## config.mk

```make
export PLATFORM = ihp-sg13g2
export DESIGN_NAME = instr_fetch
export DESIGN_NICKNAME = d
export VERILOG_FILES = /design/src/rtl/instr_fetch.sv
export SDC_FILE = /design/constraint.sdc
export NUM_CORES = 1
export LEC_CHECK = 0
export ABC_AREA = 1
export BUFFER_PORTS_ARGS = -buffer_cell sg13g2_buf_2
export CAP_MARGIN = 30
export CORE_ASPECT_RATIO = 0.75
export CORE_UTILIZATION = 55
export CTS_CLUSTER_DIAMETER = 120
export DETAILED_ROUTE_END_ITERATION = 12
export PLACE_DENSITY_LB_ADDON = 0.05
export SYNTH_ARGS = -nofsm -noshare
export SYNTH_HDL_FRONTEND = slang
export SYNTH_SLANG_ARGS = --single-unit
```

## constraint.sdc

```tcl
create_clock -name clk -period 2.9 [get_ports clk]
set_clock_uncertainty 0.05 [all_clocks]
set_input_delay 0.435 -clock clk [delete_from_list [all_inputs] [get_ports clk]]
set_output_delay 0.435 -clock clk [all_outputs]
set_load 0.02 [all_outputs]
```

## src/rtl/instr_fetch.sv

```systemverilog
// Instruction fetch stage: owns the PC, issues word reads to a synchronous
// instruction memory, buffers returned words in a 2-entry FIFO and presents
// the head (with its decoded R-type fields) under a valid/ready handshake.
`timescale 1ns/1ps

module instr_fetch #(
    parameter logic [31:0] RESET_PC  = 32'h0000_0000,
    parameter int          BUF_DEPTH = 2
) (
    input  logic        clk,
    input  logic        reset_n,
    input  logic        fetch_en,
    input  logic        redirect_valid,
    input  logic [31:0] redirect_pc,
    output logic        imem_req,
    output logic [31:0] imem_addr,
    input  logic [31:0] imem_rdata,
    output logic        out_valid,
    input  logic        out_ready,
    output logic [31:0] out_instr,
    output logic [31:0] out_pc,
    output logic [5:0]  Op,
    output logic [4:0]  rs,
    output logic [4:0]  rt,
    output logic [4:0]  rd,
    output logic [4:0]  shamt,
    output logic [5:0]  Func
);

    typedef enum logic {IDLE, RUN} state_t;

    state_t      state_reg, state_next;
    logic [31:0] pc_reg;
    logic [1:0]  count_reg;
    logic        inflight_reg;   // a request was accepted last cycle: imem_rdata is live now
    logic        drop_reg;
    logic [31:0] buf_instr_reg [BUF_DEPTH];
    logic [31:0] buf_pc_reg    [BUF_DEPTH];
    logic [31:0] resp_pc_reg;    // address belonging to the word now on imem_rdata

    logic        pop;
    logic        push;
    logic        shift;
    logic [2:0]  occupancy;
    logic [1:0]  wr_idx;
    logic [31:0] redirect_pc_aligned;

    assign redirect_pc_aligned = redirect_pc & ~32'h3;

    assign out_valid = (count_reg != 2'd0);
    assign pop       = out_valid & out_ready;

    // Occupancy after this cycle's pop, counting the word still in flight
    assign occupancy = {1'b0, count_reg} + {2'b00, inflight_reg} - {2'b00, pop};
    assign imem_req  = (state_reg == RUN) & fetch_en & ~redirect_valid
                       & (occupancy < 3'(BUF_DEPTH));
    assign imem_addr = pc_reg;

    // A redirect flushes the buffer, so neither push nor shift happen in that cycle
    assign push   = inflight_reg & ~drop_reg & ~redirect_valid;
    assign shift  = pop & ~redirect_valid;
    assign wr_idx = count_reg - {1'b0, shift};

    // Head presentation, forced to zero while the buffer is empty
    assign out_instr = out_valid ? buf_instr_reg[0] : 32'h0;
    assign out_pc    = out_valid ? buf_pc_reg[0]    : 32'h0;
    assign Op        = out_instr[31:26];
    assign rs        = out_instr[25:21];
    assign rt        = out_instr[20:16];
    assign rd        = out_instr[15:11];
    assign shamt     = out_instr[10:6];
    assign Func      = out_instr[5:0];

    // FSM state register
    always_ff @(posedge clk or negedge reset_n) begin
        if (!reset_n) state_reg <= IDLE;
        else          state_reg <= state_next;
    end

    // FSM next state: fetch_en alone moves between IDLE and RUN
    always_comb begin
        state_next = state_reg;
        case (state_reg)
            IDLE:    if (fetch_en)  state_next = RUN;
            RUN:     if (!fetch_en) state_next = IDLE;
            default: state_next = IDLE;
        endcase
    end

    // PC, occupancy and in-flight tracking; redirect has top priority
    always_ff @(posedge clk or negedge reset_n) begin
        if (!reset_n) begin
            pc_reg       <= RESET_PC;
            count_reg    <= 2'd0;
            inflight_reg <= 1'b0;
            drop_reg     <= 1'b0;
            resp_pc_reg  <= 32'h0;
        end else begin
            inflight_reg <= imem_req;
            if (imem_req) resp_pc_reg <= pc_reg;
            if (redirect_valid) begin
                pc_reg    <= redirect_pc_aligned;
                count_reg <= 2'd0;
                drop_reg  <= inflight_reg;
            end else begin
                if (imem_req) pc_reg <= pc_reg + 32'd4;
                count_reg <= count_reg + {1'b0, push} - {1'b0, pop};
                drop_reg  <= 1'b0;
            end
        end
    end

    // Buffer entries: entry 0 is the head; a pop shifts entry 1 down,
    // and a push writes the first slot free after that shift
    generate
        for (genvar gi = 0; gi < BUF_DEPTH; gi++) begin : g_entry
            always_ff @(posedge clk or negedge reset_n) begin
                if (!reset_n) begin
                    buf_instr_reg[gi] <= 32'h0;
                    buf_pc_reg[gi]    <= 32'h0;
                end else if (push && (wr_idx == 2'(gi))) begin
                    buf_instr_reg[gi] <= imem_rdata;
                    buf_pc_reg[gi]    <= resp_pc_reg;
                end else if (shift && (gi == 0)) begin
                    buf_instr_reg[gi] <= buf_instr_reg[BUF_DEPTH-1];
                    buf_pc_reg[gi]    <= buf_pc_reg[BUF_DEPTH-1];
                end
            end
        end
    endgenerate

endmodule

```

### After elaboration in Yosys (flattened, before gate mapping)

Index checks and enable logic that the tools add are counted.

* register bits: 197
* bits of input ports: 69
* word-level logic and storage cells: 44

* muxes and demuxes: 11
* reduce and logical (&&, ||, !) cells: 6
* add/sub/neg operators: 6
* eq/ne operators: 1
* order comparisons: 1
* bitwise logic cells: 9

Operator list (count)
* $mux 32: 8
* $add 32x3->32 const B: 1
* $and 1x1->1: 7
* $reduce_bool 2->1: 3
* $sub 2x1->2: 2
* $add 2x1->3: 1
* $lt 3x2->1 const B: 1
* $sub 3x1->3: 1
* $add 2x1->2: 1
* $eq 2x1->1 const B: 1
* $logic_and 1x1->1: 2
* $logic_not 2->1: 1
* $mux 1: 2
* $mux 2: 1
* $not 1->1: 2

### Logic depth before layout (Yosys ltp)

Gate-level depths: netlist of the first run.

* depth after elaboration: 7
* gate-level depth with buffers: 14
* mapped depth without buffers: 14

### Worst setup path after synthesis of the first run

Ideal clock, no wire load.

* path type: flip-flop to flip-flop
* start: register pc_reg[3] (netlist: imem_addr[3])
* end: register pc_reg[29] (netlist: imem_addr[29])
* arrival: 2.053 ns
* setup slack: 0.678 ns
* stages on the path, launching flop included: 15
* path through: dfrbpq_1 -> nand3_1 -> nor3_2 -> nand4_1 -> nor3_2 -> nand4_1 -> nor3_2 -> nand4_1 -> nor3_2 -> nand4_1 -> nor3_2 -> inv_2 -> nand2_2 -> nand3_1 -> nand2_1

* word-level cells in the longest chain between the ends: 3

RTL lines
* start: declaration: RTL line 33 `logic [31:0] pc_reg;`
* start signal: assignment: RTL line 102 `pc_reg <= redirect_pc_aligned;`
* start signal: assignment: RTL line 106 `if (imem_req) pc_reg <= pc_reg + 32'd4;`
* $add 32x3->32: RTL line 106
* $mux 32: RTL line 106
* $mux 32: RTL line 101 `if (redirect_valid) begin`

Every way passes these cells. The select of a mux whose other input is x is not followed.
A chain may end at the register's enable or synchronous reset.

### Worst setup path in the final report of the first run

Same ends and word-level chain as after synthesis.

==> metrics.txt, run 1 <==
r2r startpoint imem_addr[3]; RePlAce Congestion about 0.54; LEAKAGE approximately 680 nW; FMAX between 0.3 and 0.4 GHz; number of remaining DRC errors 0; per-cell routed wire length ~23 um; post_cts resized 0; status finished with violations; Die Wd ~230 um; Relative slew margins 0.866; clk slew on worst S/H paths ~0.03 ns; share of cells above drive strength 1 0.196; max reg flops 64; Final HPWL DP 24400 um; setup tns final 0 ns; Initial Util 0.570; Hold Fails Final Rpt 0; net switching power a little over 2 mW; final WL 30700 um; TritonCTS buffer count between 40 and 50; n_diodes 0; Register-to-Register Setup Slack approximately 0.36 ns; count of input and output buffers roughly 190; Setup WS pre-CTS 0.399 ns; Congestion Overflow GR 0; Seq/Total Area, Yosys 0.572; P&R area growth vs syn 21.2%; final-report setup violation count 0; clock network fraction of total power 0.265; Reg power frac 0.550; violated checks fanout limit; setup bufs post-CTS 0; Root Driver buf_8; Combinational Power Share 0.185; CP Capture Type flip-flop; Req. time, crit path 3.10 ns; Slew Viols, Final 0; GRT Overall Usage 0.0960; Pwr Density around 470 mW/mm2; Hold WC Path Type input pin to flip-flop; worst hold path cell count 1; worst setup margin 0.362 ns; Worst Hold Path EP state_reg; Rows 38; initial antenna violation count 0; fin nets around 1400; Yosys cell types 24; Critical Path AT roughly 2.7 ns; XOR/XNOR share of the synthesized area 0.0126; Mapped Cells between 1000 and 1500; crit path cell chain nand3_1 > nor3_2 > nand4_1 > nor3_2 > nand4_1 > nor3_2 > nand4_1 > nor3_2 > nand4_1 > nor3_2 > inv_2 > nand2_2 > nand3_1 > nand2_1; Die Area ~0.043 mm2; multiplexer share of the synthesized area 0.00684; fillers 1353; Worst Reg2Reg Path Length in Cells 14; Clock Latency Late Sink about 0.37 ns; Cell Area, Synth approximately 0.016 mm2; CP max FO 6; TritonCTS clock tree done; drt first pass iters 4; maximum clock path buffer count 3; Hold Path Origin fetch_en; area occupied by multi-input gates between 0.005 and 0.006 mm2; most frequent cell on the critical path nor3_2; worst slew pin tran approximately 0.34 ns; Die H approximately 180 um; fin crit share 0.875; Yosys reg bits 189; Max Cap Viol 0; Core ar. 0.0284 mm2; startpoint types flip-flop; Crit Path Class flip-flop to flip-flop; max-fanout violation count 1; H-tree Lvls 5; CTS Hold Bufs 0; routed via count just over 7000; Pint roughly 7.1 mW; largest family of logic cells by synthesized area simple AND/OR/NAND/NOR gates; FF/Latch Area roughly 0.009 mm2; peak supply drop 14.0 mV; simple-gate share of the synthesized area 0.157; vias in the first global route roughly 7800; sw frac 0.226; min Tclk post-route 2.54 ns; # Taps 0; clock sinks 189; Detail Route Antenna Nets 0; compound-gate portion of the synthesized area 0.149; largest net degree at the start of global routing 17; slowest cell on the critical path nand4_1; first-pass GRT wire length between 40000 and 50000 um; Reg-to-Reg End imem_addr[29]; Ports 199; Post-Syn Area per Cell between 15 and 20 um2; slowest stage delay, CP roughly 0.27 ns; RSZ-0062 raised after global routing false; vias per inst approximately 5.4; Synth warnings 1; Iter 0 DRT Violations 204
-- metrics by stage --
stage	util	cell area [um2]	std cells	total power [mW]	hold WS, ns
CTS	0.690	19600	1315	9.20	0.0925
detailed placement	0.637	18100	1263	6.77	0.211
global placement	0.637	18100	1263	6.72	0.207
finish	0.690	19600	1315	9.16	0.111
floorplan	-	16200	1049	6.14	0.201
global route	0.690	19600	1315	9.56	0.0766
-- cells in the final DEF (no fill, tap or decap), drive strengths merged, types with 2 or more instances in the layout --
cell type / n
dfrbpq: 189
nand2: 70
a21oi: 129
a22oi: 26
nand3: 20
mux2: 6
o21ai: 105
tielo: 4
nor2: 135
nor2b: 2
inv: 165
nor3: 75
buf: 364
nand4: 10
xnor2: 13
-- worst max-delay path by stage --
| stage | startpoint | end | slack [ns] | cells after the start |
|---|---|---|---|---|
| floorplan | imem_addr[3] | imem_addr[29] | 0.68 | 14 |
| detailed placement | imem_addr[3] | imem_addr[29] | 0.40 | 14 |
| CTS | imem_addr[3] | imem_addr[29] | 0.37 | 14 |
| global route | imem_addr[3] | imem_addr[29] | 0.04 | 14 |
| global placement | imem_addr[3] | imem_addr[29] | 0.43 | 14 |
| finish | imem_addr[3] | imem_addr[29] | 0.36 | 14 |
-- per-layer routing --
metal / vias to the layer above / routed length (um) / GRT usage
Metal4: 0 / 84 / 0
Metal2: 3092 / 15400 / 0.215
Metal5: - / 0 / 0
Metal1: 4042 / - / -
Metal3: 28 / 15200 / 0.173
-- synth_stat cells --
library cell,n,area [um2]
dfrbpq_1,189,9260
inv_1,160,871
nor2_1,135,980
a21oi_1,129,1170
o21ai_1,105,953
buf_1,99,719
nand2_1,69,501
nor3_1,67,608
a22oi_1,26,282
nand3_1,20,181
xnor2_1,13,189
nand4_1,10,109
nor3_2,8,131
mux2_1,5,90.7
nor2b_1,2,18.1
buf_4,1,14.5
buf_8,1,23.6
inv_2,1,7.26
inv_4,1,10.9
mux2_2,1,20.0
nand2_2,1,10.9
nand2b_1,1,9.07
tielo,1,7.26
xor2_1,1,14.5
-- power by group through the flow --
stage / combinational (mW) / clock (mW) / sequential, mW
finish: 1.69 / 2.43 / 5.03
detailed placement: 1.71 / 0 / 5.07
global route: 1.91 / 2.56 / 5.09
global placement: 1.67 / 0 / 5.05
CTS: 1.72 / 2.44 / 5.04
floorplan: 1.11 / 0 / 5.03
-- worst max-delay path, delay by kind of cell, from the launching register on --
kind                   cells  cell delay, ns
AND/OR/NAND/NOR           13            2.07
buffers and inverters      1            0.06
flip-flops                 1            0.24
-- cell families after synthesis --
| logic type | after synthesis |
|---|---|
| other | 1 |
| DFF | 189 |
| xor gates and xnor gates | 14 |
| and+or+nand+nor | 313 |
| buffers and inverters | 263 |
| muxes | 6 |
| AOI/OAI and AO/OA | 260 |
-- cell type report --
| cell class | count | area share |
|---|---|---|
| Clock buffer | 49 | 0.0767 |
| Timing Repair Buffer | 315 | 0.135 |
| Inverter | 162 | 0.0453 |
| Clock inverter | 3 | 0.000833 |
| Multi-Input combinational cell | 593 | 0.269 |
| Sequential cell | 189 | 0.472 |
| Tie cell | 4 | 0.00148 |
Power figures use the tool's default switching activity.
==> run 2, diff against run 1 <==
--- a/config.mk
+++ b/config.mk
@@ -9,7 +9,7 @@
 export BUFFER_PORTS_ARGS = -buffer_cell sg13g2_buf_2
 export CAP_MARGIN = 30
 export CORE_ASPECT_RATIO = 0.75
-export CORE_UTILIZATION = 55
+export CORE_UTILIZATION = 50
 export CTS_CLUSTER_DIAMETER = 120
 export DETAILED_ROUTE_END_ITERATION = 12
 export PLACE_DENSITY_LB_ADDON = 0.05
==> constraint.sdc (replaced) <==
create_clock -name clk -period 2.3 [get_ports clk]
set_clock_uncertainty 0.05 [all_clocks]
set_input_delay 0.345 -clock clk [delete_from_list [all_inputs] [get_ports clk]]
set_output_delay 0.345 -clock clk [all_outputs]
set_load 0.02 [all_outputs]
==> run 2 against run 1 <==
  * Highest routed layer is now Metal5
  * Fmax rose by 14%
  * Combinational power is 27% higher
  * Non-clock buffer count up 35
  * The run still ends with fanout limit unresolved
  * Die area grew 8.3%
  * First-iteration DRC count increased by 44%
  * Core utilization down 5.3 points
  * Register-to-register slack worse by 0.29 ns
  * Largest power group unchanged
==> metrics.txt, run 2 (synthesis results as in run 1) <==
status finished with violations; violated checks fanout limit; final-report setup violation count 0; share of cells above drive strength 1 0.201; P&R area growth vs syn 23.5%; per-cell routed wire length 23.6 um; Hold WC Path Type input pin to flip-flop; Die H about 190 um; most frequent cells in the layout 197 x buf_2, 185 x dfrbpq_1, 162 x inv_1, 146 x buf_1, 134 x nor2_1; CP max FO 4; startpoint types flip-flop; Slew Viols, Final 0; worst slew pin tran roughly 0.32 ns; Detail Route Antenna Nets 0; # Taps 0; Worst Hold Slack between 0.1 and 0.15 ns; RSZ-0062 raised after global routing true; max reg flops 64; Final HPWL DP roughly 25000 um; CP Capture Type flip-flop; area occupied by multi-input gates between 0.005 and 0.006 mm2; Die Area around 0.046 mm2; Core ar. 0.0314 mm2; commonest non-fill, non-tap cell in the layout buf_2; TritonCTS clock tree done; clk slew on worst S/H paths around 0.03 ns; FMAX 0.450 GHz; Congestion Overflow GR 0; initial antenna violation count 0; fillers between 1500 and 2000; largest net degree at the start of global routing 17; Req. time, crit path around 2.5 ns; min Tclk post-route ~2.2 ns; number of remaining DRC errors 0; Max Cap Viol 0; Pwr Density ~580 mW/mm2; Critical Path AT approximately 2.4 ns; Relative slew margins 0.870; Initial Util 0.516; Root Driver buf_8; Iter 0 DRT Violations ~300; maximum clock path buffer count 3; Rows 40; Ports about 200; first-pass GRT wire length 49600 um; final std cells w/o fill between 1000 and 1500; Die Wd 243 um; Clock Latency Late Sink about 0.37 ns; Hold Fails Final Rpt 0; LEAKAGE around 840 nW; routed via count 7305; Crit Path Class flip-flop to flip-flop; fin crit share 0.967; clock sinks between 150 and 200; TritonCTS buffer count between 40 and 50; max-fanout violation count 1; vias per inst ~5.4; GRT Overall Usage 0.0902; drt first pass iters 4; Inst Count DP 1276; FF/Latch Area around 0.0093 mm2; final WL 31800 um; vias in the first global route between 7000 and 8000; peak supply drop roughly 7.4 mV; count of input and output buffers between 150 and 200; H-tree Lvls 5; RePlAce Congestion around 0.54; n_diodes 0; fin nets 1418
==> run 2: changes by cell type in the layout (fill, tap and decap cells not counted), sizes merged <==
cell	before	now
dlygate4sd3	0	1
buf	364	398
==> run 2: path summary, 6_finish.rpt <==
kind	startpoint	endpoint	slack (ns)	cells past startpoint
hold reg to reg	inflight_reg	drop_reg	0.22	2
hold / removal	redirect_pc[3]	imem_addr[3]	0.10	3
max in group asynchronous	reset_n	buf_instr_reg[38]	1.33	4
setup / recovery	imem_addr[2]	imem_addr[30]	0.08	15
setup reg to reg	imem_addr[2]	imem_addr[30]	0.08	15
min in group asynchronous	reset_n	buf_pc_reg[57]	0.30	2
==> run 2: routing by layer <==
| layer | vias to the layer above | track usage | wire length [um] |
|---|---|---|---|
| Metal2 | 3133 | 0.194 | 15700 |
| Metal4 | 2 | 0 | 148 |
| Metal3 | 55 | 0.168 | 16000 |
| Metal5 | - | 0 | 3 |
| Metal1 | 4115 | - | - |
==> run 2: timing repair <==
item                                   CTS  global route
gates resized for setup                  0            12
gates cloned                             0             0
setup buffers                            3            18
setup endpoints to repair                5             9
pin swaps                                0            13
endpoints found under the hold margin    0             1
hold buffers                             0             1
==> run 2: power by group <==
group	total [mW]	internal [mW]	switching [mW]
Sequential	6.34	6.08	0.264
Clock	3.07	2.07	1.01
Combinational	2.15	0.810	1.34
Total	11.6	8.96	2.61
==> run 2: metrics by stage <==
| stage | cell area (um2) | setup slack, ns | util | power, mW | setup TNS [ns] |
|---|---|---|---|---|---|
| after detailed placement | 18200 | -0.0364 | 0.581 | 8.55 | -0.0876 |
| final | 20000 | 0.0759 | 0.637 | 11.6 | 0 |
| after global placement | 18200 | 0.0470 | 0.581 | 8.50 | 0 |
| after global routing | 20000 | -0.146 | 0.637 | 12.1 | -0.722 |
| after CTS | 19800 | 0.000912 | 0.631 | 11.6 | 0 |
| after floorplan | 16200 | 0.0780 | - | 7.74 | 0 |
==> run 2: final cells by class <==
cell class	instances	area share
clock buffer	49	0.0753
sequential	189	0.464
tie	4	0.00145
inverter	162	0.0446
timing repair buffer	350	0.149
multi-input combinational	593	0.265
clock inverter	3	0.000817
==> run 2: worst max-delay path, cell delays in order, from the launching register on <==
cell      delay (ns)
dfrbpq_2        0.19
nand2_1         0.10
nor3_2          0.11
nand4_1         0.11
buf_2           0.12
nor3_2          0.09
nand4_1         0.19
nor3_2          0.14
nand4_1         0.20
nor3_2          0.14
nand4_1         0.18
nor3_2          0.18
nand3_1         0.14
nand2_1         0.06
nand3_1         0.08
nand2_1         0.04
==> run 3, diff against run 2 <==
--- a/config.mk
+++ b/config.mk
@@ -8,10 +8,12 @@
 export ABC_AREA = 1
 export BUFFER_PORTS_ARGS = -buffer_cell sg13g2_buf_2
 export CAP_MARGIN = 30
-export CORE_ASPECT_RATIO = 0.75
+export CORE_ASPECT_RATIO = 0.9
+export CORE_MARGIN = 20
 export CORE_UTILIZATION = 50
 export CTS_CLUSTER_DIAMETER = 120
 export DETAILED_ROUTE_END_ITERATION = 12
+export MAX_ROUTING_LAYER = Metal4
 export PLACE_DENSITY_LB_ADDON = 0.05
 export SYNTH_ARGS = -nofsm -noshare
 export SYNTH_HDL_FRONTEND = slang
==> run 3 against run 2 <==
  * The flow still finishes with violations (fanout limit)
  * Clock power is essentially flat
  * Flip-flop and latch count is the same
  * Worst setup slack gained 0.052 ns
  * Wire length shrank 2.6%
  * Non-clock buffer count grew 10
  * Critical path depth shrank 1
  * Die area grew 4.5%
  * Total power shrank 0.34%
  * Design area is essentially flat
  * Register-to-register slack gained 0.05 ns
  * Critical endpoint is now imem_addr[31]
  * Largest power group unchanged
==> metrics.txt, run 3 (synthesis results as in run 1) <==
status finished with violations; violated checks fanout limit; drt first pass iters 4; Pint between 8 and 9 mW; startpoint types flip-flop; max-fanout violation count 1; Crit Path Class flip-flop to flip-flop; FMAX 0.460 GHz; placed instance area between 0.015 and 0.02 mm2; Die Area ~0.048 mm2; max reg flops 64; GRT Overall Usage 0.115; Setup WS pre-CTS about 0.052 ns; Ports between 150 and 200; CP max FO 4; # Taps 0; min Tclk post-route between 2 and 2.5 ns; RSZ-0062 raised after global routing true; total power between 10 and 15 mW; count of input and output buffers between 150 and 200; routed via count around 7300; slowest cell on the critical path nand4_1; first-pass GRT wire length around 48000 um; Hold Path Origin redirect_pc[3]; Rows 44; Reg power frac 0.550; LEAKAGE around 840 nW; H-tree Lvls 5; Die Wd 230 um; Final HPWL DP between 20000 and 25000 um; delay-heaviest family, CP simple AND/OR/NAND/NOR gates; vias in the first global route around 7600; Slew Viols, Final 0; per-cell routed wire length between 20 and 25 um; Congestion Overflow GR 0; Register-to-Register Setup Slack roughly 0.13 ns; final std cells w/o fill about 1400; net switching power 2.57 mW; Critical Path AT about 2.4 ns; Bufs and invs on worst path 1; Relative slew margins 0.888; Clock Latency Late Sink 0.37 ns; number of remaining DRC errors 0; Initial Util 0.514; TritonCTS buffer count between 40 and 50; clock network fraction of total power 0.264; RePlAce Congestion slightly below 0.7; fin crit share 0.944; maximum clock path buffer count 3; Pwr Density ~580 mW/mm2; fillers about 1600; Detail Route Antenna Nets 0; Core ar. 0.0315 mm2; clk slew on worst S/H paths ~0.030 ns; CP Capture Type flip-flop; Iter 0 DRT Violations 226; Inst Count DP 1278; Hold Fails Final Rpt 0; final-report setup violation count 0; P&R area growth vs syn 23.6%; r2r startpoint imem_addr[3]; Root Driver buf_8; clock sinks 189; TritonCTS clock tree done; initial antenna violation count 0; final WL ~31000 um; Max Cap Viol 0; Combinational Power Share 0.186; worst slew pin tran approximately 0.28 ns; Hold WC Path Type input pin to flip-flop; Reg-to-Reg End imem_addr[31]; Worst Reg2Reg Path Length in Cells 14; commonest non-fill, non-tap cell in the layout buf_2; vias per inst 5.33; setup tns final 0 ns; n_diodes 0; Req. time, crit path 2.50 ns; share of cells above drive strength 1 0.202; most frequent cells in the layout 205 x buf_2, 185 x dfrbpq_1, 162 x inv_1, 153 x buf_1, 135 x nor2_1; slowest stage delay, CP between 0.2 and 0.25 ns; crit path cell chain nand2_2 > nor3_2 > nand4_1 > nor3_2 > nand4_1 > nor3_2 > nand4_1 > nor3_2 > nand4_1 > buf_2 > nor3_2 > nand4_1 > nand2_1 > nand3_1; largest net degree at the start of global routing 17; worst setup margin around 0.13 ns; post-route cell area 0.0200 mm2; worst hold path cell count 3; peak supply drop around 7.0 mV; Die H ~210 um; fin nets roughly 1400; Worst Hold Path EP imem_addr[3]; sw frac 0.223
run 3: area by class of cell:
| type | instances | area [um2] | area share |
|---|---|---|---|
| Sequential cell | 189 | 9270 | 0.463 |
| Tie cell | 4 | 29.0 | 0.00145 |
| Clock buffer | 49 | 1500 | 0.0752 |
| Multi-Input combinational cell | 593 | 5290 | 0.264 |
| Inverter | 162 | 891 | 0.0446 |
| Clock inverter | 3 | 16.3 | 0.000817 |
| Timing Repair Buffer | 360 | 3000 | 0.150 |
run 3: power groups by stage:
stage,Clock [mW],Combinational [mW],Sequential [mW]
2_1_floorplan,0,1.40,6.34
3_3_place_gp,0,2.14,6.37
3_5_place_dp,0,2.17,6.38
4_1_cts,3.09,2.18,6.34
5_1_grt,3.21,2.44,6.41
6_report,3.05,2.14,6.34
run 3: stage by stage:
stage,hold WS (ns),util
final,0.105,0.636
after global routing,0.0822,0.636
after CTS,0.00544,0.627
after detailed placement,0.212,0.579
after global placement,0.207,0.579
after floorplan,0.201,-
run 3: how the worst max path moves through the flow:
stage | startpoint | end | depth (start not counted)
after CTS | imem_addr[4] | imem_addr[29] | 14
after global placement | imem_addr[3] | imem_addr[29] | 14
after floorplan | imem_addr[3] | imem_addr[29] | 14
after global routing | imem_addr[2] | imem_addr[17] | 20
final | imem_addr[3] | imem_addr[31] | 14
after detailed placement | imem_addr[4] | imem_addr[30] | 14
run 3: worst reg2reg max path: cells and delay by family, from the launching register on:
kind	cells	stage delay, ns
buffers and inverters	1	0.11
DFF	1	0.19
and+or+nand+nor	13	1.69
run 3: per-layer routing:
metal	up-vias	wire length, um	GRT usage
Metal5	-	0	-
Metal4	0	273	0
Metal3	59	15600	0.155
Metal2	3059	15200	0.182
Metal1	4132	-	-
run 3: what timing repair did:
action	4_1_cts	5_1_grt
endpoints found under the setup margin	0	18
hold buffers	0	1
endpoints found under the hold margin	0	1
gates resized for setup	0	9
setup buffers	0	29
